[config.mk]
export PLATFORM = asap7
export DESIGN_NAME = btn_conditioner
export DESIGN_NICKNAME = d
export VERILOG_FILES = /design/src/rtl/btn_cond_pkg.sv /design/src/rtl/btn_debounce_ch.sv /design/src/rtl/btn_conditioner.sv
export SDC_FILE = /design/constraint.sdc
export NUM_CORES = 1
export LEC_CHECK = 0
export BUFFER_PORTS_ARGS = -buffer_cell BUFx2_ASAP7_75t_R
export CORE_ASPECT_RATIO = 1.5
export CORE_MARGIN = 1
export CORE_UTILIZATION = 48
export CORNER = TC
export CTS_CLUSTER_DIAMETER = 5
export DETAILED_ROUTE_END_ITERATION = 8
export PLACE_DENSITY = 0.69
export SLEW_MARGIN = 20
export SYNTH_ARGS = -nofsm -noshare
export SYNTH_HDL_FRONTEND = slang
export SYNTH_SLANG_ARGS = --single-unit
[constraint.sdc]
# times in ps, capacitances in fF
create_clock -name clock -period 285 [get_ports clock]
set_clock_uncertainty 10 [all_clocks]
set_input_delay 57 -clock clock [delete_from_list [all_inputs] [get_ports clock]]
set_output_delay 57 -clock clock [all_outputs]
set_load 2 [all_outputs]
[src/rtl/btn_cond_pkg.sv]
// Shared types for the push-button conditioner: per-channel FSM states,
// the width of the encoded state and a helper that sizes saturating counters.
package btn_cond_pkg;

    localparam int BTN_ST_W = 2;

    typedef enum logic [BTN_ST_W-1:0] {
        ST_IDLE      = 2'd0,
        ST_ARMING    = 2'd1,
        ST_HELD      = 2'd2,
        ST_RELEASING = 2'd3
    } btn_state_e;

    // Bits needed to hold every value 0..max_count.
    function automatic int cnt_width(input int max_count);
        return (max_count < 1) ? 1 : $clog2(max_count + 1);
    endfunction

endpackage

[src/rtl/btn_debounce_ch.sv]
// One push-button channel: 2-flop synchroniser, stability counter and
// press/release FSM. Optional auto-repeat while held is compiled in when
// BTN_COND_AUTOREPEAT_EN is defined.
//
// state        | meaning
// -------------+-----------------------------------------------------
// ST_IDLE      | accepted level 0, synchronised input agrees
// ST_ARMING    | accepted level 0, input reads 1, counting stability
// ST_HELD      | accepted level 1, input agrees (repeat timer runs)
// ST_RELEASING | accepted level 1, input reads 0, counting stability
module btn_debounce_ch
    import btn_cond_pkg::*;
#(
    parameter int DEBOUNCE_CYCLES = 500000
`ifdef BTN_COND_AUTOREPEAT_EN
    ,
    parameter int REPEAT_DELAY    = 25000000,
    parameter int REPEAT_PERIOD   = 5000000
`endif
) (
    input  logic clock,
    input  logic i_reset,
    input  logic i_enable,
    input  logic i_btn,
    output logic o_level,
    output logic o_press,
    output logic o_release
);

    localparam int               CNT_W    = cnt_width(DEBOUNCE_CYCLES);
    // The counter is accepted one step before it would read DEBOUNCE_CYCLES,
    // so it can never pass that value and never wraps.
    localparam logic [CNT_W-1:0] CNT_LAST = CNT_W'(DEBOUNCE_CYCLES - 1);

    logic [1:0]       sync_q;
    logic             sync;
    btn_state_e       state_q, state_d;
    logic [CNT_W-1:0] cnt_q, cnt_d;
    logic             level_q, level_d;
    logic             press_q, press_d;
    logic             release_q, release_d;

`ifdef BTN_COND_AUTOREPEAT_EN
    localparam int               RPT_W = cnt_width((REPEAT_DELAY > REPEAT_PERIOD) ?
                                                   REPEAT_DELAY : REPEAT_PERIOD);
    localparam logic [RPT_W-1:0] RPT_DELAY_LAST  = RPT_W'(REPEAT_DELAY - 1);
    localparam logic [RPT_W-1:0] RPT_PERIOD_LAST = RPT_W'(REPEAT_PERIOD - 1);

    logic [RPT_W-1:0] rpt_cnt_q, rpt_cnt_d;
    logic             rpt_started_q, rpt_started_d;
`endif

    assign sync = sync_q[1];

    // Bring the raw pin into the clock domain; keeps sampling while disabled.
    always_ff @(posedge clock or negedge i_reset) begin
        if (!i_reset) begin
            sync_q <= 2'b00;
        end else begin
            sync_q <= {sync_q[0], i_btn};
        end
    end

    // State, stability counter and registered outputs.
    always_ff @(posedge clock or negedge i_reset) begin
        if (!i_reset) begin
            state_q   <= ST_IDLE;
            cnt_q     <= '0;
            level_q   <= 1'b0;
            press_q   <= 1'b0;
            release_q <= 1'b0;
        end else begin
            state_q   <= state_d;
            cnt_q     <= cnt_d;
            level_q   <= level_d;
            press_q   <= press_d;
            release_q <= release_d;
        end
    end

`ifdef BTN_COND_AUTOREPEAT_EN
    // Auto-repeat timer: first pulse after REPEAT_DELAY, then every REPEAT_PERIOD.
    always_ff @(posedge clock or negedge i_reset) begin
        if (!i_reset) begin
            rpt_cnt_q     <= '0;
            rpt_started_q <= 1'b0;
        end else begin
            rpt_cnt_q     <= rpt_cnt_d;
            rpt_started_q <= rpt_started_d;
        end
    end
`endif

    // Next-state logic; a disabled channel freezes and emits no pulses.
    always_comb begin
        state_d   = state_q;
        cnt_d     = cnt_q;
        level_d   = level_q;
        press_d   = 1'b0;
        release_d = 1'b0;
`ifdef BTN_COND_AUTOREPEAT_EN
        rpt_cnt_d     = rpt_cnt_q;
        rpt_started_d = rpt_started_q;
`endif
        if (i_enable) begin
            case (state_q)
                ST_IDLE: begin
                    if (sync) begin
                        state_d = ST_ARMING;
                        cnt_d   = CNT_W'(1);
                    end
                end
                ST_ARMING: begin
                    if (!sync) begin
                        state_d = ST_IDLE;
                        cnt_d   = '0;
                    end else if (cnt_q >= CNT_LAST) begin
                        state_d = ST_HELD;
                        cnt_d   = '0;
                        level_d = 1'b1;
                        press_d = 1'b1;
                    end else begin
                        cnt_d = cnt_q + CNT_W'(1);
                    end
                end
                ST_HELD: begin
                    if (!sync) begin
                        state_d = ST_RELEASING;
                        cnt_d   = CNT_W'(1);
                    end
`ifdef BTN_COND_AUTOREPEAT_EN
                    else if (!rpt_started_q) begin
                        if (rpt_cnt_q >= RPT_DELAY_LAST) begin
                            press_d       = 1'b1;
                            rpt_cnt_d     = '0;
                            rpt_started_d = 1'b1;
                        end else begin
                            rpt_cnt_d = rpt_cnt_q + RPT_W'(1);
                        end
                    end else begin
                        if (rpt_cnt_q >= RPT_PERIOD_LAST) begin
                            press_d   = 1'b1;
                            rpt_cnt_d = '0;
                        end else begin
                            rpt_cnt_d = rpt_cnt_q + RPT_W'(1);
                        end
                    end
`endif
                end
                ST_RELEASING: begin
                    if (sync) begin
                        state_d = ST_HELD;
                        cnt_d   = '0;
                    end else if (cnt_q >= CNT_LAST) begin
                        state_d   = ST_IDLE;
                        cnt_d     = '0;
                        level_d   = 1'b0;
                        release_d = 1'b1;
                    end else begin
                        cnt_d = cnt_q + CNT_W'(1);
                    end
                end
                default: begin
                    state_d = ST_IDLE;
                    cnt_d   = '0;
                    level_d = 1'b0;
                end
            endcase
        end
`ifdef BTN_COND_AUTOREPEAT_EN
        // Any exit from HELD (including a bounce back into RELEASING) restarts the repeat delay.
        if (state_d != ST_HELD) begin
            rpt_cnt_d     = '0;
            rpt_started_d = 1'b0;
        end
`endif
    end

    assign o_level   = level_q;
    assign o_press   = press_q;
    assign o_release = release_q;

endmodule

[src/rtl/btn_conditioner.sv]
// Board push-button conditioner: N_BTN independent debounced channels giving
// a clean level plus one-cycle press/release pulses. Define
// BTN_COND_AUTOREPEAT_EN to add auto-repeat press pulses while a button is held.
module btn_conditioner
    import btn_cond_pkg::*;
#(
    parameter int N_BTN           = 4,
    parameter int DEBOUNCE_CYCLES = 500000
`ifdef BTN_COND_AUTOREPEAT_EN
    ,
    parameter int REPEAT_DELAY    = 25000000,
    parameter int REPEAT_PERIOD   = 5000000
`endif
) (
    input  logic             clock,
    input  logic             i_reset,
    input  logic             i_enable,
    input  logic [N_BTN-1:0] i_btn,
    output logic [N_BTN-1:0] o_level,
    output logic [N_BTN-1:0] o_press,
    output logic [N_BTN-1:0] o_release
);

    // Channels share nothing but clock, reset and enable.
    for (genvar g = 0; g < N_BTN; g++) begin : g_ch
        btn_debounce_ch #(
            .DEBOUNCE_CYCLES (DEBOUNCE_CYCLES)
`ifdef BTN_COND_AUTOREPEAT_EN
            ,
            .REPEAT_DELAY    (REPEAT_DELAY),
            .REPEAT_PERIOD   (REPEAT_PERIOD)
`endif
        ) u_ch (
            .clock     (clock),
            .i_reset   (i_reset),
            .i_enable  (i_enable),
            .i_btn     (i_btn[g]),
            .o_level   (o_level[g]),
            .o_press   (o_press[g]),
            .o_release (o_release[g])
        );
    end

endmodule

[asap7_excerpts/config.mk]
# From asap7/config.mk (excerpt)
# A value set with ?= is a default, which the design's own settings replace.
export DONT_USE_CELLS          = *x1p*_ASAP7* *xp*_ASAP7*
export DONT_USE_CELLS          += SDF* ICG*
export IO_PLACER_H             ?= M4
export IO_PLACER_V             ?= M5
export PLACE_DENSITY ?= 0.60
export MIN_ROUTING_LAYER       ?= M2
export MIN_CLK_ROUTING_LAYER   ?= M4
export MAX_ROUTING_LAYER       ?= M7
[asap7_excerpts/tech.lef]
# From asap7/lef/asap7_tech_1x_201209.lef (excerpt)
LAYER M1
  TYPE ROUTING ;
  DIRECTION VERTICAL ;
  PITCH 0.036 ;
  WIDTH 0.018 ;
END M1
LAYER M2
  TYPE ROUTING ;
  DIRECTION HORIZONTAL ;
  WIDTH 0.018 ;
  PITCH 0.045 0.036 ;
END M2
LAYER M3
  TYPE ROUTING ;
  DIRECTION VERTICAL ;
  PITCH 0.036 ;
  WIDTH 0.018 ;
END M3
LAYER M4
  TYPE ROUTING ;
  DIRECTION HORIZONTAL ;
  PITCH 0.048 ;
  WIDTH 0.024 ;
END M4
LAYER M5
  TYPE ROUTING ;
  DIRECTION VERTICAL ;
  PITCH 0.048 ;
  WIDTH 0.024 ;
END M5
LAYER M6
  TYPE ROUTING ;
  DIRECTION HORIZONTAL ;
  PITCH 0.064 ;
  WIDTH 0.032 ;
END M6
LAYER M7
  TYPE ROUTING ;
  DIRECTION VERTICAL ;
  PITCH 0.064 ;
  WIDTH 0.032 ;
  TYPE ROUTING ;
  DIRECTION VERTICAL ;
END M7
# From asap7/lef/asap7sc7p5t_28_R_1x_220121a.lef (excerpt)
SITE asap7sc7p5t
  CLASS CORE ;
  SIZE 0.054 BY 0.270 ;
END asap7sc7p5t
[asap7_excerpts/setRC.tcl]
# From asap7/setRC.tcl (excerpt)
# Resistance in kohm and capacitance in fF, per um of wire. Final timing uses extracted values instead.
set_layer_rc -layer M2 -resistance 4.62311E-02 -capacitance 1.84542E-01
set_layer_rc -layer M3 -resistance 3.63251E-02 -capacitance 1.53955E-01
set_layer_rc -layer M4 -resistance 2.03083E-02 -capacitance 1.89434E-01
set_layer_rc -layer M5 -resistance 1.93005E-02 -capacitance 1.71593E-01
set_layer_rc -layer M6 -resistance 1.18619E-02 -capacitance 1.76146E-01
set_layer_rc -layer M7 -resistance 1.25311E-02 -capacitance 1.47030E-01
set_wire_rc -signal -resistance 3.23151E-02 -capacitance 1.73323E-01
set_wire_rc -clock -resistance 5.13971E-02 -capacitance 1.44549E-01
[asap7_excerpts/cells.lib]
/* An excerpt, not the whole library; the values are those that the flow read. It holds, for a
   selection of cell families, the type with the most total area after synthesis of run 1. Some
   cells of the worst setup path after synthesis of run 1 are included. Delay tables are given for
   some arcs of that path. Where several tables fit an arc's edges, the slowest sets its delay;
   tables that set no delay on this path are left out. The other tables are samples, cut to their
   first index points. All files have the units and conditions of the first. Everything else is left
   out. */
/* asap7/lib/NLDM/asap7sc7p5t_INVBUF_RVT_TT_nldm_220122.lib.gz */
library (asap7sc7p5t_INVBUF_RVT_TT_nldm_211120) {
  delay_model : table_lookup;
  capacitive_load_unit (1,ff);
  leakage_power_unit : "1pW";
  time_unit : "1ps";
  voltage_unit : "1V";
  input_threshold_pct_fall : 50;
  input_threshold_pct_rise : 50;
  nom_temperature : 25;
  nom_voltage : 0.7;
  output_threshold_pct_fall : 50;
  output_threshold_pct_rise : 50;
  slew_lower_threshold_pct_fall : 10;
  slew_lower_threshold_pct_rise : 10;
  slew_upper_threshold_pct_fall : 90;
  slew_upper_threshold_pct_rise : 90;
  operating_conditions (PVT_0P7V_25C) {
    process : 1;
    temperature : 25;
    voltage : 0.7;
  }
  lu_table_template (delay_template_7x7_x1) {
    variable_1 : input_net_transition;
    variable_2 : total_output_net_capacitance;
  }
  cell (BUFx3_ASAP7_75t_R) {
    area : 0.08748;
    pin (Y) {
      direction : output;
      function : "A";
      timing () {
        related_pin : "A";
        timing_sense : positive_unate;
        timing_type : combinational;
        cell_fall (delay_template_7x7_x1) {
          index_1 ("5, 10, 20, 40, 80, 160, 320");
          index_2 ("1.44, 2.88, 5.76, 11.52, 23.04, 46.08, 92.16");
          values ( \
            "16.6395, 18.8667, 22.6254, 29.2754, 41.9648, 67.0208, 116.975", \
            "18.3329, 20.5664, 24.3236, 30.9962, 43.6936, 68.7655, 118.733", \
            "22.0225, 24.2364, 27.9728, 34.4761, 47.1618, 72.2073, 122.171", \
            "28.2286, 30.5576, 34.4179, 41.1153, 53.6814, 78.6843, 128.637", \
            "36.802, 39.3076, 43.3931, 50.3196, 63.009, 88.0221, 137.98", \
            "48.5232, 51.374, 55.7983, 62.9923, 75.8811, 100.929, 150.946", \
            "64.3952, 67.6884, 72.6856, 80.5673, 93.6845, 118.575, 168.232" \
          );
        }
      }
    }
    pin (A) {
      direction : input;
      capacitance : 0.62959;
      rise_capacitance : 0.62959;
      fall_capacitance : 0.629566;
    }
  }
}
/* asap7/lib/NLDM/asap7sc7p5t_OA_RVT_TT_nldm_211120.lib.gz */
library (asap7sc7p5t_OA_RVT_TT_nldm_211120) {
  cell (OAI21x1_ASAP7_75t_R) {
    area : 0.11664;
    leakage_power () {
      value : 140.085;
    }
    pin (Y) {
      direction : output;
      function : "(!A1 * !A2) + (!B)";
    }
    pin (A1) {
      direction : input;
      capacitance : 1.1124;
      rise_capacitance : 1.1124;
      fall_capacitance : 1.09705;
    }
    pin (A2) {
      direction : input;
      capacitance : 0.952497;
      rise_capacitance : 0.952497;
      fall_capacitance : 0.952422;
    }
    pin (B) {
      direction : input;
      capacitance : 1.25069;
      rise_capacitance : 1.24855;
      fall_capacitance : 1.25069;
    }
  }
}
/* asap7/lib/NLDM/asap7sc7p5t_SEQ_RVT_TT_nldm_220123.lib */
library (asap7sc7p5t_SEQ_RVT_TT_nldm_220123) {
  power_lut_template (passive_power_template_7x1) {
    variable_1 : input_transition_time;
  }
  cell (DFFASRHQNx1_ASAP7_75t_R) {
    area : 0.37908;
    leakage_power () {
      value : 288.555;
    }
    pin (QN) {
      direction : output;
      function : "IQN";
    }
    pin (CLK) {
      direction : input;
      capacitance : 0.462899;
      rise_capacitance : 0.462899;
      fall_capacitance : 0.461096;
      internal_power () {
        when : "(!D * !RESETN * !SETN * !QN)";
        rise_power (passive_power_template_7x1) {
          index_1 ("5, 10");
          values ( \
            "0.267014, 0.264108" \
          );
        }
      }
    }
    pin (D) {
      direction : input;
      capacitance : 0.561679;
      rise_capacitance : 0.561679;
      fall_capacitance : 0.558755;
    }
    pin (RESETN) {
      direction : input;
      capacitance : 0.73979;
      rise_capacitance : 0.73979;
      fall_capacitance : 0.737324;
    }
    pin (SETN) {
      direction : input;
      capacitance : 1.07945;
      rise_capacitance : 1.07724;
      fall_capacitance : 1.07945;
    }
    ff (IQN,IQNN) {
      clear : "!SETN";
      clocked_on : "CLK";
      next_state : "!D";
      preset : "!RESETN";
    }
  }
}
/* asap7/lib/NLDM/asap7sc7p5t_SIMPLE_RVT_TT_nldm_211120.lib.gz */
library (asap7sc7p5t_SIMPLE_RVT_TT_nldm_211120) {
  lu_table_template (delay_template_7x7_x1) {
    variable_1 : input_net_transition;
    variable_2 : total_output_net_capacitance;
  }
  power_lut_template (power_template_7x7_x1) {
    variable_1 : input_transition_time;
    variable_2 : total_output_net_capacitance;
  }
  cell (AND3x1_ASAP7_75t_R) {
    area : 0.08748;
    leakage_power () {
      value : 100.76;
    }
    pin (Y) {
      direction : output;
      function : "(A * B * C)";
      internal_power () {
        related_pin : "C";
        rise_power (power_template_7x7_x1) {
          index_1 ("5, 10");
          index_2 ("0.72, 1.44");
          values ( \
            "0.0961498, 0.100344", \
            "0.092988, 0.09699" \
          );
        }
      }
    }
    pin (A) {
      direction : input;
      capacitance : 0.589755;
      rise_capacitance : 0.589102;
      fall_capacitance : 0.589755;
    }
    pin (B) {
      direction : input;
      capacitance : 0.553015;
      rise_capacitance : 0.553015;
      fall_capacitance : 0.541101;
    }
    pin (C) {
      direction : input;
      capacitance : 0.55229;
      rise_capacitance : 0.55229;
      fall_capacitance : 0.539277;
    }
  }
  cell (OR3x1_ASAP7_75t_R) {
    area : 0.08748;
    leakage_power () {
      value : 98.7865;
    }
    pin (Y) {
      direction : output;
      function : "(A) + (B) + (C)";
    }
    pin (A) {
      direction : input;
      capacitance : 0.591509;
      rise_capacitance : 0.591509;
      fall_capacitance : 0.589412;
    }
    pin (B) {
      direction : input;
      capacitance : 0.553062;
      rise_capacitance : 0.541743;
      fall_capacitance : 0.553062;
    }
    pin (C) {
      direction : input;
      capacitance : 0.553348;
      rise_capacitance : 0.540973;
      fall_capacitance : 0.553348;
    }
  }
  cell (OR5x1_ASAP7_75t_R) {
    area : 0.11664;
    pin (Y) {
      direction : output;
      function : "(A) + (B) + (C) + (D) + (E)";
      timing () {
        related_pin : "E";
        timing_sense : positive_unate;
        timing_type : combinational;
        cell_fall (delay_template_7x7_x1) {
          index_1 ("5, 10, 20, 40, 80, 160, 320");
          index_2 ("0.72, 1.44, 2.88, 5.76, 11.52, 23.04, 46.08");
          values ( \
            "45.4282, 49.9858, 57.2298, 69.0952, 89.6148, 127.793, 202.651", \
            "46.5301, 51.051, 58.3369, 70.1981, 90.7104, 128.885, 203.747", \
            "48.4148, 52.9409, 60.2208, 72.0801, 92.6114, 130.787, 205.631", \
            "51.6454, 56.1852, 63.4548, 75.3126, 95.836, 134.026, 208.878", \
            "56.4926, 61.1164, 68.4875, 80.4544, 101.062, 139.182, 214.048", \
            "62.7173, 67.5539, 75.1443, 87.3886, 108.389, 146.953, 221.826", \
            "71.0968, 76.2651, 84.3625, 97.1768, 118.579, 157.382, 232.573" \
          );
        }
      }
    }
    pin (A) {
      direction : input;
      capacitance : 0.516661;
      rise_capacitance : 0.516661;
      fall_capacitance : 0.515297;
    }
    pin (B) {
      direction : input;
      capacitance : 0.469667;
      rise_capacitance : 0.458156;
      fall_capacitance : 0.469667;
    }
    pin (C) {
      direction : input;
      capacitance : 0.468006;
      rise_capacitance : 0.456165;
      fall_capacitance : 0.468006;
    }
    pin (D) {
      direction : input;
      capacitance : 0.468636;
      rise_capacitance : 0.457041;
      fall_capacitance : 0.468636;
    }
    pin (E) {
      direction : input;
      capacitance : 0.505944;
      rise_capacitance : 0.493509;
      fall_capacitance : 0.505944;
    }
  }
  cell (XOR2x2_ASAP7_75t_R) {
    area : 0.16038;
    leakage_power () {
      value : 239.295;
    }
    pin (Y) {
      direction : output;
      function : "(A * !B) + (!A * B)";
      timing () {
        related_pin : "B";
        timing_sense : negative_unate;
        timing_type : combinational;
        when : "A";
        cell_rise (delay_template_7x7_x1) {
          index_1 ("5, 10, 20, 40, 80, 160, 320");
          index_2 ("1.44, 2.88, 5.76, 11.52, 23.04, 46.08, 92.16");
          values ( \
            "32.5345, 36.3248, 42.84, 54.7157, 77.7193, 123.356, 214.509", \
            "34.2749, 38.0655, 44.5554, 56.4433, 79.4343, 125.095, 216.234", \
            "37.7394, 41.5295, 48.0387, 59.902, 82.9035, 128.555, 219.702", \
            "43.6157, 47.4716, 53.9766, 65.8144, 88.7999, 134.452, 225.6", \
            "52.0016, 55.7896, 62.2897, 74.1808, 97.1982, 142.854, 233.986", \
            "63.9462, 67.7605, 74.2719, 86.1931, 109.219, 154.952, 246.014", \
            "81.2097, 85.0174, 91.5746, 103.507, 126.559, 172.199, 263.328" \
          );
        }
      }
    }
    pin (A) {
      direction : input;
      capacitance : 0.920837;
      rise_capacitance : 0.839147;
      fall_capacitance : 0.920837;
    }
    pin (B) {
      direction : input;
      capacitance : 0.972031;
      rise_capacitance : 0.972031;
      fall_capacitance : 0.964337;
    }
  }
}
== The excerpt's cells in the synthesized netlist of run 1 ==
{| class="wikitable"
|+ Cells by type
! library cell !! count !! total area (um^2)
|-
| DFFASRHQNx1 || 104 || 39.424
|-
| AND3x1 || 46 || 4.024
|-
| XOR2x2 || 23 || 3.689
|-
| OAI21x1 || 31 || 3.616
|-
| OR3x1 || 31 || 2.712
|-
| OR5x1 || 17 || 1.983
|-
| BUFx3 || 3 || 0.262
|-
| other types (21) || 244 || 21.943
|-
| total || 499 || 77.653
|}

== Worst setup path after synthesis of run 1, arc by arc ==
OpenSTA, ideal clock, no wires.

* Kind: register to register
* Launch clock arrival: 0.0 ps

{| class="wikitable"
|+ Arc by arc
! library cell !! pins !! transitions !! input transition (ps) !! output load (fF) !! cell delay (ps)
|-
| DFFASRHQNx1 || CLK -> QN || rise -> fall || 0.0 || 3.17 || 66.8
|-
| OR4x1 || D -> Y || fall -> fall || 40.0 || 2.59 || 52.3
|-
| OR4x1 || D -> Y || fall -> fall || 27.0 || 2.53 || 49.8
|-
| OR5x1 || E -> Y || fall -> fall || 26.7 || 0.63 || 48.9
|-
| BUFx3 || A -> Y || fall -> fall || 15.7 || 5.47 || 26.0
|-
| XOR2x2 || B -> Y || fall -> rise || 16.9 || 0.53 || 34.3
|-
| AND2x2 || B -> Y || rise -> rise || 9.5 || 0.56 || 18.7
|}

* Arrival time: 296.8 ps
* Data required time: 256.2 ps
* Path slack: -40.6 ps

==> summary.txt, run 1 <==
Status
  • Outcome: finished with violations
  • Failing checks: negative setup slack

Clock tree
  • Num CTS Buffers: 9
  • Clk root buf: BUFx4
  • CTS max path bufs: 2
  • Htree depth: 3
  • Clock Latency Late Sink: 69 ps
  • Clock sinks: 104
  • CTS tree: built
  • Clock-pin slew on the worst setup and hold paths: 30 ps

Final layout
  • Design area: 100 sq um
  • Fill count: 845
  • Core Util, Final: 0.632
  • NumNets Final: 761
  • Multi-input gate area: 35.0 sq um
  • Fin cells: 873
  • Area Overhead vs Synth: 29.2%
  • Share of cells above drive strength 1: 0.383
  • ANT cells: 0
  • Storage element area: 39.4 sq um

Synthesis
  • Ys Warns: 1
  • Predominant post-synthesis flop cell: DFFASRHQNx1
  • Unique masters post-synth: 28
  • Sequential area share after synthesis: 0.508
  • Synthesized instance count: 499
  • Syn Area/Cell: 0.156 sq um
  • Cell Area, Synth: 77.7 sq um
  • Post-synth ARST share: 1.00
  • Synth Register Bits: 104

Critical path
  • Crit. End Element: register
  • Worst Path Required: 328 ps
  • Worst path depth: 6
  • Worst path bufs/invs: 1
  • Top delay family on crit path: simple AND/OR/NAND/NOR gates
  • CP arrival: 348 ps
  • Crit-path most repeated cell: OR5x1
  • Critical-path cell list: OR5x1 -> AO211x2 -> OR5x1 -> BUFx6f -> OAI21x1 -> AND3x2
  • Critical path startpoint category: register
  • Critical path's slowest cell: DFFASRHQNx1
  • Max incr delay on CP: 76 ps
  • Cells on worst reg2reg path: 6
  • Critical path type: reg2reg
  • CP max FO: 6

Timing
  • PnR worst setup slack: -20.0 ps
  • Setup violators final: 23
  • Final Hold Violating Endpoints: 0
  • Max-slew headroom: 0.726
  • Setup TNS: -198 ps
  • Final min period: 305 ps
  • Slew @ Worst Pin: 87.8 ps
  • RSZ-0062 raised after global routing: yes
  • Fmax: 3280 MHz
  • Final slew viol count: 0
  • Period utilisation layout: 1.07

Routing
  • First-pass iteration count of the detailed router: 2
  • Routed wire length: 1370 um
  • Via count: 5551
  • Residual DRC: 0
  • Post-DRT Antenna Nets: 0
  • DR iter-0 viols: 103
  • Via density: 6.36
  • Drt wl/cell: 1.57 um

Placement
  • Placed Area: 94.4 sq um
  • Port buffer count: 18
  • GP Congestion: 0.526
  • Post-DP HPWL: 971 um
  • Placed Cells: 811

Power and ir drop
  • Sequential Power Share: 0.455
  • Worst vdd rail ir drop: 0.00316 V
  • Switch Pwr: 231 uW
  • Clock share of power: 0.324
  • Pleak: 0.0849 uW
  • Sw Share: 0.348
  • Pwr dens: 6600 nW/um^2
  • Internal Dissipation: 432 uW
  • Gate power share: 0.220

Min path
  • Hold depth: 3
  • Hold WC Path Type: in2reg

Floorplanning
  • Starting Density: 0.489
  • Row cnt: 57
  • Die height: 17.6 um
  • Die W: 12.4 um
  • IO Pins: 19
  • Core area: 159 sq um
  • Die area: 218 sq um

Global routing
  • Vias in the first global route: 5303
  • Global-route wire length before repair: 2310 um
  • GR Overflow Total: 0
  • Largest net degree at the start of global routing: 40
  • Total Routing Usage GR: 0.0786
  • M3 Track Usage GR: 0.185
  • GRT M2 Usage: 0.162
  • GRT busiest layer: M3
  • GR Util M4: 0.0140

Run
  • Max-cap violations: 0
==> per-stage QoR <==
| step | hold WS, ps | worst slack [ps] | power (uW) |
|---|---|---|---|
| after detailed placement | 38.8 | -19.1 | 441 |
| after global placement | 38.6 | -15.0 | 439 |
| after CTS | 8.65 | -20.5 | 657 |
| after floorplan | 25.8 | -36.0 | 395 |
| after global routing | 6.59 | -23.2 | 685 |
| final | 9.93 | -20.0 | 663 |
==> cell families after synthesis <==
logic type             count (synthesis)  synth area share
AND/OR/NAND/NOR                      208             0.249
buffers and inverters                 70            0.0499
XOR/XNOR                              30            0.0620
other                                  1          0.000563
AO/OA/AOI/OAI                         86             0.131
flip-flops                           104             0.508
==> path summary, 6_finish.rpt <==
kind | from | end | slack (ps)
worst max-delay path | g_ch[0].u_ch.cnt_q[1] | g_ch[0].u_ch.cnt_q[16] | -20
worst min-delay path | i_btn[2] | g_ch[2].u_ch.sync_q[0] | 10
worst max register to register | g_ch[0].u_ch.cnt_q[1] | g_ch[0].u_ch.cnt_q[16] | -20
worst min register to register | g_ch[2].u_ch.sync_q[0] | g_ch[2].u_ch.sync_q[1] | 34
max in group asynchronous | i_reset | g_ch[3].u_ch.sync_q[1] | 214
min in group asynchronous | i_reset | g_ch[1].u_ch.cnt_q[18] | 10
==> state kept, by name (all words and copies together) (netlist names) <==
register / flops
g_ch.u_ch.cnt_q: 76
g_ch.u_ch.state_q: 8
g_ch.u_ch.sync_q: 8
g_ch.u_ch.o_level: 4
g_ch.u_ch.o_press: 4
g_ch.u_ch.o_release: 4
==> synthesized netlist by cell type, types with 3 or more instances <==
cell / number / area share
AO211x2: 4 / 0.012
AOI211x1: 4 / 0.0090
NOR2x1: 7 / 0.0079
AOI21x1: 8 / 0.012
NAND2x1: 28 / 0.032
OR5x1: 17 / 0.026
AND4x1: 12 / 0.016
BUFx2: 23 / 0.022
AO21x1: 16 / 0.018
OR2x2: 12 / 0.014
XOR2x2: 23 / 0.048
AOI22x1: 3 / 0.0056
DFFASRHQNx1: 104 / 0.51
OAI21x1: 31 / 0.047
OR3x1: 31 / 0.035
AND3x2: 3 / 0.0039
OA211x2: 9 / 0.014
OR4x1: 22 / 0.029
XNOR2x2: 7 / 0.014
INVx1: 43 / 0.024
AND3x1: 46 / 0.052
OA21x2: 10 / 0.013
BUFx3: 3 / 0.0034
AND2x2: 29 / 0.033
==> metal layers <==
layer	vias to the layer above	wire length [um]
M1	2145	-
M2	3175	476
M3	209	793
M4	22	76
M5	0	22
M6	0	0
M7	-	0
==> final cells by class <==
class / count / share of cell area
clock buffers: 11 / 0.0106
clock inverters: 5 / 0.00392
inverters: 44 / 0.0193
multi-input cells: 327 / 0.349
flip-flops and latches: 104 / 0.393
well taps: 114 / 0.0331
tie cells: 104 / 0.0453
repair buffers: 164 / 0.146
==> power by group through the flow <==
stage               clock network (uW)  registers [uW]  logic, uW
finish                             215             302        146
global route                       229             303        153
global placement                     0             311        128
CTS                                218             302        137
floorplan                            0             320       74.7
detailed placement                   0             311        130
==> cells in the final DEF (no fill, tap or decap), drive strengths merged, types with 3 or more instances in the layout <==
cell / n
AND4: 12
OAI21: 31
AND2: 29
AOI21: 8
AOI22: 3
NAND2: 30
XNOR2: 7
INV: 49
AOI211: 4
OR4: 22
OA21: 10
OA211: 9
NOR2: 7
AND3: 49
OR5: 17
AO211: 4
OR2: 12
TIEHI: 104
BUF: 175
XOR2: 23
OR3: 31
AO21: 18
DFFASRHQN: 104
==> worst min-delay path, cell delays in order <==
cell	delay [ps]
BUFx2	15
BUFx2	17
BUFx2	17
==> what timing repair did <==
item,CTS,global route
gates resized for setup,9,9
endpoints found under the hold margin,14,0
hold buffers,10,0
pin swaps,36,37
setup buffers,14,19
endpoints found under the setup margin,39,55
cloned,3,1
(Power assumes the default switching activity.)
==> inputs of run 2 (changes only) <==
--- a/config.mk
+++ b/config.mk
@@ -13,6 +13,7 @@
 export CTS_CLUSTER_DIAMETER = 5
 export DETAILED_ROUTE_END_ITERATION = 8
 export PLACE_DENSITY = 0.69
+export SKIP_CTS_REPAIR_TIMING = 1
 export SLEW_MARGIN = 20
 export SYNTH_ARGS = -nofsm -noshare
 export SYNTH_HDL_FRONTEND = slang
==> run 2 against run 1 <==
Effect of this change: the flow still finishes with violations (negative setup slack); non-clock buffer count shrank 2; largest cell class unchanged; hold slack is essentially flat; core utilization shrank 0.11 points; final cell count shrank 0.23%; sequential cell count is the same; count of clock-buffer cells in the layout is the same; fmax is essentially flat; register-to-register slack is essentially flat; power shrank 0.36%; first-iteration DRC count grew 18%; sequential power is essentially flat; critical path type unchanged.
==> summary.txt, run 2 (synthesis results as in run 1) <==
Final layout
  • NumNets Final: 759 (-0.26%)
  • Biggest regs: g_ch.u_ch.cnt_q: 76 flops, g_ch.u_ch.state_q: 8 flops, g_ch.u_ch.sync_q: 8 flops
  • Most frequent cells in the layout: 123 x BUFx3, 104 x DFFASRHQNx1, 104 x TIEHIx1
  • Largest Register: g_ch.u_ch.cnt_q
  • Storage element area: 39.4 sq um (unchanged)
  • Fin cells: 871 (-0.23%)
  • Fill count: 850 (+0.59%)
  • Share of cells above drive strength 1: 0.380 (-0.00295)
  • Core Util, Final: 0.631 (-0.00110)
  • Multi-input gate area: 35.0 sq um (about the same)
  • ANT cells: 0 (unchanged)
  • Area Overhead vs Synth: 29.0%
  • Commonest non-fill, non-tap cell in the layout: BUFx3
  • Largest register FFs: 76 (unchanged)

Routing
  • Via count: 5461 (-1.6%)
  • First-pass iteration count of the detailed router: 3 (+1)
  • Residual DRC: 0 (unchanged)
  • Drt wl/cell: 1.55 um (-1.5%)
  • DR iter-0 viols: 122 (+18%)
  • Routed wire length: 1350 um (-1.7%)
  • Via density: 6.27 (-1.4%)
  • Post-DRT Antenna Nets: 0 (unchanged)

Timing
  • Slew @ Worst Pin: 88.1 ps (+0.243 ps)
  • Fmax: 3280 MHz (about the same)
  • Final Hold Violating Endpoints: 0 (unchanged)
  • Final min period: 305 ps (-0.128 ps)
  • Max-slew headroom: 0.725 (-0.000759)
  • Setup violators final: 30 (+30%)
  • Final slew viol count: 0 (unchanged)
  • Period utilisation layout: 1.07 (about the same)
  • RSZ-0062 raised after global routing: yes
  • PnR worst setup slack: -19.9 ps (+0.128 ps)

Clock tree
  • Clk root buf: BUFx4
  • Clock-pin slew on the worst setup and hold paths: 29 ps (about the same)
  • Htree depth: 3 (unchanged)
  • Num CTS Buffers: 9 (unchanged)
  • CTS tree: built
  • Clock Latency Late Sink: 69 ps (about the same)
  • CTS max path bufs: 2 (unchanged)
  • Clock sinks: 104 (unchanged)

Global routing
  • Total Routing Usage GR: 0.0747 (-0.00384)
  • GR Overflow Total: 0 (unchanged)
  • Largest net degree at the start of global routing: 40 (unchanged)
  • Global-route wire length before repair: 2210 um (-4.2%)
  • Vias in the first global route: 5091 (-4.0%)

Critical path
  • Worst path bufs/invs: 1 (unchanged)
  • Critical path's slowest cell: DFFASRHQNx1
  • Max incr delay on CP: 65 ps (-11 ps)
  • Crit-path most repeated cell: OR5x1
  • CP max FO: 4 (-2)
  • CP arrival: 346 ps (-2 ps)
  • Top delay family on crit path: simple AND/OR/NAND/NOR gates
  • Critical-path cell list: OR5x1 -> AO211x2 -> OR5x1 -> BUFx6f -> XNOR2x2 -> AND2x2
  • Crit. End Element: register
  • Worst Path Required: 326 ps (-2 ps)
  • Critical path type: reg2reg
  • Critical path startpoint category: register

Floorplanning
  • Core area: 159 sq um (unchanged)
  • IO Pins: 19 (unchanged)
  • Die area: 218 sq um (unchanged)
  • Die height: 17.6 um (unchanged)
  • Starting Density: 0.489 (unchanged)
  • Row cnt: 57 (unchanged)
  • Die W: 12.4 um (unchanged)

Placement
  • Port buffer count: 18 (unchanged)
  • Placed Cells: 811 (unchanged)
  • GP Congestion: 0.526 (unchanged)
  • Post-DP HPWL: 971 um (unchanged)

Power and ir drop
  • Pwr dens: 6590 nW/um^2 (-0.19%)
  • Sequential Power Share: 0.457 (+0.002)
  • Switch Pwr: 230 uW (-0.28%)
  • Worst vdd rail ir drop: 0.00307 V (-2.8%)
  • Pwr Total: 660 uW (-0.36%)
  • Sw Share: 0.349 (about the same)
  • Gate power share: 0.217 (-0.003)
  • Internal Dissipation: 430 uW (-0.41%)
  • Clock share of power: 0.326 (+0.002)
  • Pleak: 0.0845 uW (-0.38%)

Min path
  • Hold WC Path Type: in2reg

Status
  • Outcome: finished with violations
  • Failing checks: negative setup slack

Run
  • Max-cap violations: 0 (unchanged)
[run 2: layout make-up]
| type | instances | share of cell area |
|---|---|---|
| clock inverter | 5 | 0.00393 |
| tap | 114 | 0.0332 |
| clock buffer | 11 | 0.0106 |
| tie | 104 | 0.0454 |
| multi-input combinational | 327 | 0.349 |
| timing repair buffer | 162 | 0.145 |
| inverter | 44 | 0.0194 |
| sequential | 104 | 0.394 |
[run 2: worst paths after layout]
path                                   startpoint                      to  slack (ps)  depth (start not counted)
setup / recovery            g_ch[3].u_ch.cnt_q[4]  g_ch[3].u_ch.cnt_q[14]         -20                          6
hold reg to reg            g_ch[2].u_ch.sync_q[0]  g_ch[2].u_ch.sync_q[1]          33                          1
min in group asynchronous                 i_reset  g_ch[1].u_ch.cnt_q[18]          11                          3
max in group asynchronous                 i_reset  g_ch[3].u_ch.sync_q[1]         213                          3
setup reg to reg            g_ch[3].u_ch.cnt_q[4]  g_ch[3].u_ch.cnt_q[14]         -20                          6
hold / removal                           i_btn[0]  g_ch[0].u_ch.sync_q[0]          10                          3
[run 2: metal layers]
metal	wire length [um]	track usage
M7	0	0
M6	0	0
M5	23	0.0182
M4	79	0.0134
M3	769	0.172
M2	473	0.157
[run 2: metrics by stage]
stage | area [sq um] | TNS (ps) | hold slack [ps] | worst slack, ps
2_1_floorplan | 82.6 | -669 | 25.8 | -36.0
3_3_place_gp | 94.4 | -222 | 38.6 | -15.0
3_5_place_dp | 94.4 | -280 | 38.8 | -19.1
4_1_cts | 95.8 | -410 | -30.2 | -25.0
5_1_grt | 100 | -434 | 6.56 | -24.1
6_report | 100 | -231 | 9.93 | -19.9
[run 2: tightest hold or removal path, delay by kind of cell]
family,cells,cell delay [ps]
buf+inv,3,49
[run 2: power groups by stage]
stage / Combinational (uW) / Sequential (uW) / Clock [uW]
after floorplan: 74.7 / 320 / 0
after global placement: 128 / 311 / 0
after detailed placement: 130 / 311 / 0
after CTS: 131 / 302 / 218
after global routing: 151 / 303 / 229
final: 143 / 302 / 215
==> inputs of run 3 (changes only) <==
--- a/config.mk
+++ b/config.mk
@@ -6,7 +6,6 @@
 export NUM_CORES = 1
 export LEC_CHECK = 0
 export BUFFER_PORTS_ARGS = -buffer_cell BUFx2_ASAP7_75t_R
-export CORE_ASPECT_RATIO = 1.5
 export CORE_MARGIN = 1
 export CORE_UTILIZATION = 48
 export CORNER = TC
==> run 3 against run 2 <==
Effect of this change: the flow still finishes with violations (negative setup slack); cell area decreased by 0.87%; clock power increased by 22%; sequential power about the same; core utilization decreased by 0.11 points; critical path depth decreased by 1; largest cell class unchanged; largest power group unchanged.
==> summary.txt, run 3 (synthesis results as in run 1) <==
Status
  • Outcome: finished with violations
  • Failing checks: negative setup slack

Clock tree
  • Clock-pin slew on the worst setup and hold paths: 30 ps (about the same)
  • CTS max path bufs: 2 (unchanged)
  • Num CTS Buffers: 9 (unchanged)
  • CTS tree: built
  • Clock Latency Late Sink: 68 ps (about the same)
  • Clock sinks: 104 (unchanged)
  • Htree depth: 3 (unchanged)
  • Clk root buf: BUFx4

Global routing
  • Vias in the first global route: 5015 (-1.5%)
  • Total Routing Usage GR: 0.0781 (+0.00331)
  • M3 Track Usage GR: 0.166 (-0.00628)
  • GR Overflow Total: 0 (unchanged)
  • GRT busiest layer: M2
  • Largest net degree at the start of global routing: 34 (-15%)
  • GR Util M4: 0.0241 (+0.0107)
  • GRT M2 Usage: 0.174 (+0.0170)
  • Global-route wire length before repair: 2230 um (+0.91%)

Placement
  • Port buffer count: 18 (unchanged)
  • GP Congestion: 0.577 (+9.5%)
  • Placed Cells: 788 (-2.8%)
  • Pre-CTS WS: -25.0 ps (-5.96 ps)
  • Post-DP HPWL: 985 um (+1.5%)

Routing
  • Routed wire length: 1360 um (+1.0%)
  • Post-DRT Antenna Nets: 0 (unchanged)
  • Drt wl/cell: 1.62 um (+4.5%)
  • M2 wire length: 510 um (+7.8%)
  • Via density: 6.41 (+2.3%)
  • First-pass iteration count of the detailed router: 4 (+1)
  • Residual DRC: 0 (unchanged)
  • Detail Route M3 WL: 727 um (-5.5%)
  • DR iter-0 viols: 97 (-20%)
  • WL M4: 100 um (+27%)
  • Via count: 5399 (-1.1%)

Floorplanning
  • Core area: 158 sq um (-0.71%)
  • Starting Density: 0.493 (+0.00348)
  • IO Pins: 19 (unchanged)
  • Row cnt: 46 (-19%)
  • Die area: 217 sq um (-0.48%)
  • Die height: 14.7 um (-16%)
  • Die W: 14.7 um (+19%)

Critical path
  • Max incr delay on CP: 65 ps (about the same)
  • Cells on worst reg2reg path: 5 (-1)
  • Critical path's slowest cell: DFFASRHQNx1
  • Worst path bufs/invs: 0 (-1)
  • Crit. End Element: register
  • Critical path type: reg2reg
  • Top delay family on crit path: simple AND/OR/NAND/NOR gates
  • CP max FO: 7 (+3)
  • Worst Path Required: 325 ps (about the same)
  • CP arrival: 353 ps (+7 ps)
  • Critical path startpoint category: register
  • Worst path depth: 5 (-1)
  • Critical-path cell list: OR5x1 -> OR4x1 -> OR4x2 -> XOR2x2 -> AND2x2

Timing
  • Final min period: 313 ps (+7.64 ps)
  • Setup violators final: 25 (-17%)
  • Fmax: 3200 MHz (-2.4%)
  • Slew @ Worst Pin: 110 ps (+21.8 ps)
  • Period utilisation layout: 1.10 (+0.0268)
  • PnR worst setup slack: -27.5 ps (-7.64 ps)
  • Max-slew headroom: 0.657 (-0.0682)
  • Final slew viol count: 0 (unchanged)
  • RSZ-0062 raised after global routing: yes
  • Final Hold Violating Endpoints: 0 (unchanged)

Power and ir drop
  • Pleak: 0.0838 uW (-0.84%)
  • Worst vdd rail ir drop: 0.00335 V (+9.2%)
  • Pwr dens: 7160 nW/um^2 (+8.6%)
  • Pwr Total: 711 uW (+7.7%)

Final layout
  • Area Overhead vs Synth: 27.8%
  • Most frequent cells in the layout: 120 x BUFx3, 104 x DFFASRHQNx1, 104 x TIEHIx1
  • Core Util, Final: 0.630 (-0.00106)
  • Largest Register: g_ch.u_ch.cnt_q
  • NumNets Final: 752 (-0.92%)
  • Largest register FFs: 76 (unchanged)
  • ANT cells: 0 (unchanged)
  • Share of cells above drive strength 1: 0.375 (-0.00578)
  • Biggest regs: g_ch.u_ch.cnt_q: 76 flops, g_ch.u_ch.state_q: 8 flops, g_ch.u_ch.sync_q: 8 flops
  • Fin cells: 842 (-3.3%)
  • Commonest non-fill, non-tap cell in the layout: BUFx3

Min path
  • Hold WC Path Type: in2async

Run
  • Max-cap violations: 0 (unchanged)
[run 3: layout make-up]
| cell class | count | area [sq um] |
|---|---|---|
| Multi-Input combinational cell | 325 | 34.8 |
| Fill cell | 777 | 58.3 |
| Inverter | 44 | 1.94 |
| Timing Repair Buffer | 157 | 13.9 |
| Sequential cell | 104 | 39.4 |
| Tap cell | 92 | 2.68 |
| Clock buffer | 14 | 1.78 |
| Tie cell | 104 | 4.55 |
| Clock inverter | 2 | 0.204 |
[run 3: through the flow]
stage          TNS, ps  hold WS (ps)  area, sq um
4_1_cts           -379         -26.7         95.6
6_report          -208          1.80         99.3
3_3_place_gp      -159          36.6         93.6
5_1_grt           -400        -0.742         99.3
2_1_floorplan     -669          25.8         82.6
3_5_place_dp      -234          37.5         93.6
[run 3: layer usage]
metal,vias up,part of all wire
M1,2124,-
M7,-,0
M3,238,0.53
M4,20,0.074
M5,0,0.015
M6,0,0
M2,3017,0.38
[run 3: path summary, 6_finish.rpt]
path | start | to | slack (ps)
max in group asynchronous | i_reset | g_ch[3].u_ch.cnt_q[8] | 173
setup reg to reg | g_ch[2].u_ch.cnt_q[6] | g_ch[2].u_ch.cnt_q[15] | -28
hold reg to reg | g_ch[2].u_ch.sync_q[0] | g_ch[2].u_ch.sync_q[1] | 35
setup / recovery | g_ch[2].u_ch.cnt_q[6] | g_ch[2].u_ch.cnt_q[15] | -28
min in group clock | i_btn[2] | g_ch[2].u_ch.sync_q[0] | 9
hold / removal | i_reset | g_ch[1].u_ch.cnt_q[11] | 2
[run 3: power by group]
| group | leakage, uW | switching [uW] | internal, uW |
|---|---|---|---|
| Clock | 0.00256 | 143 | 121 |
| Sequential | 0.0156 | 13.1 | 289 |
| Combinational | 0.0657 | 74.2 | 70.7 |
| Total | 0.0838 | 230 | 481 |
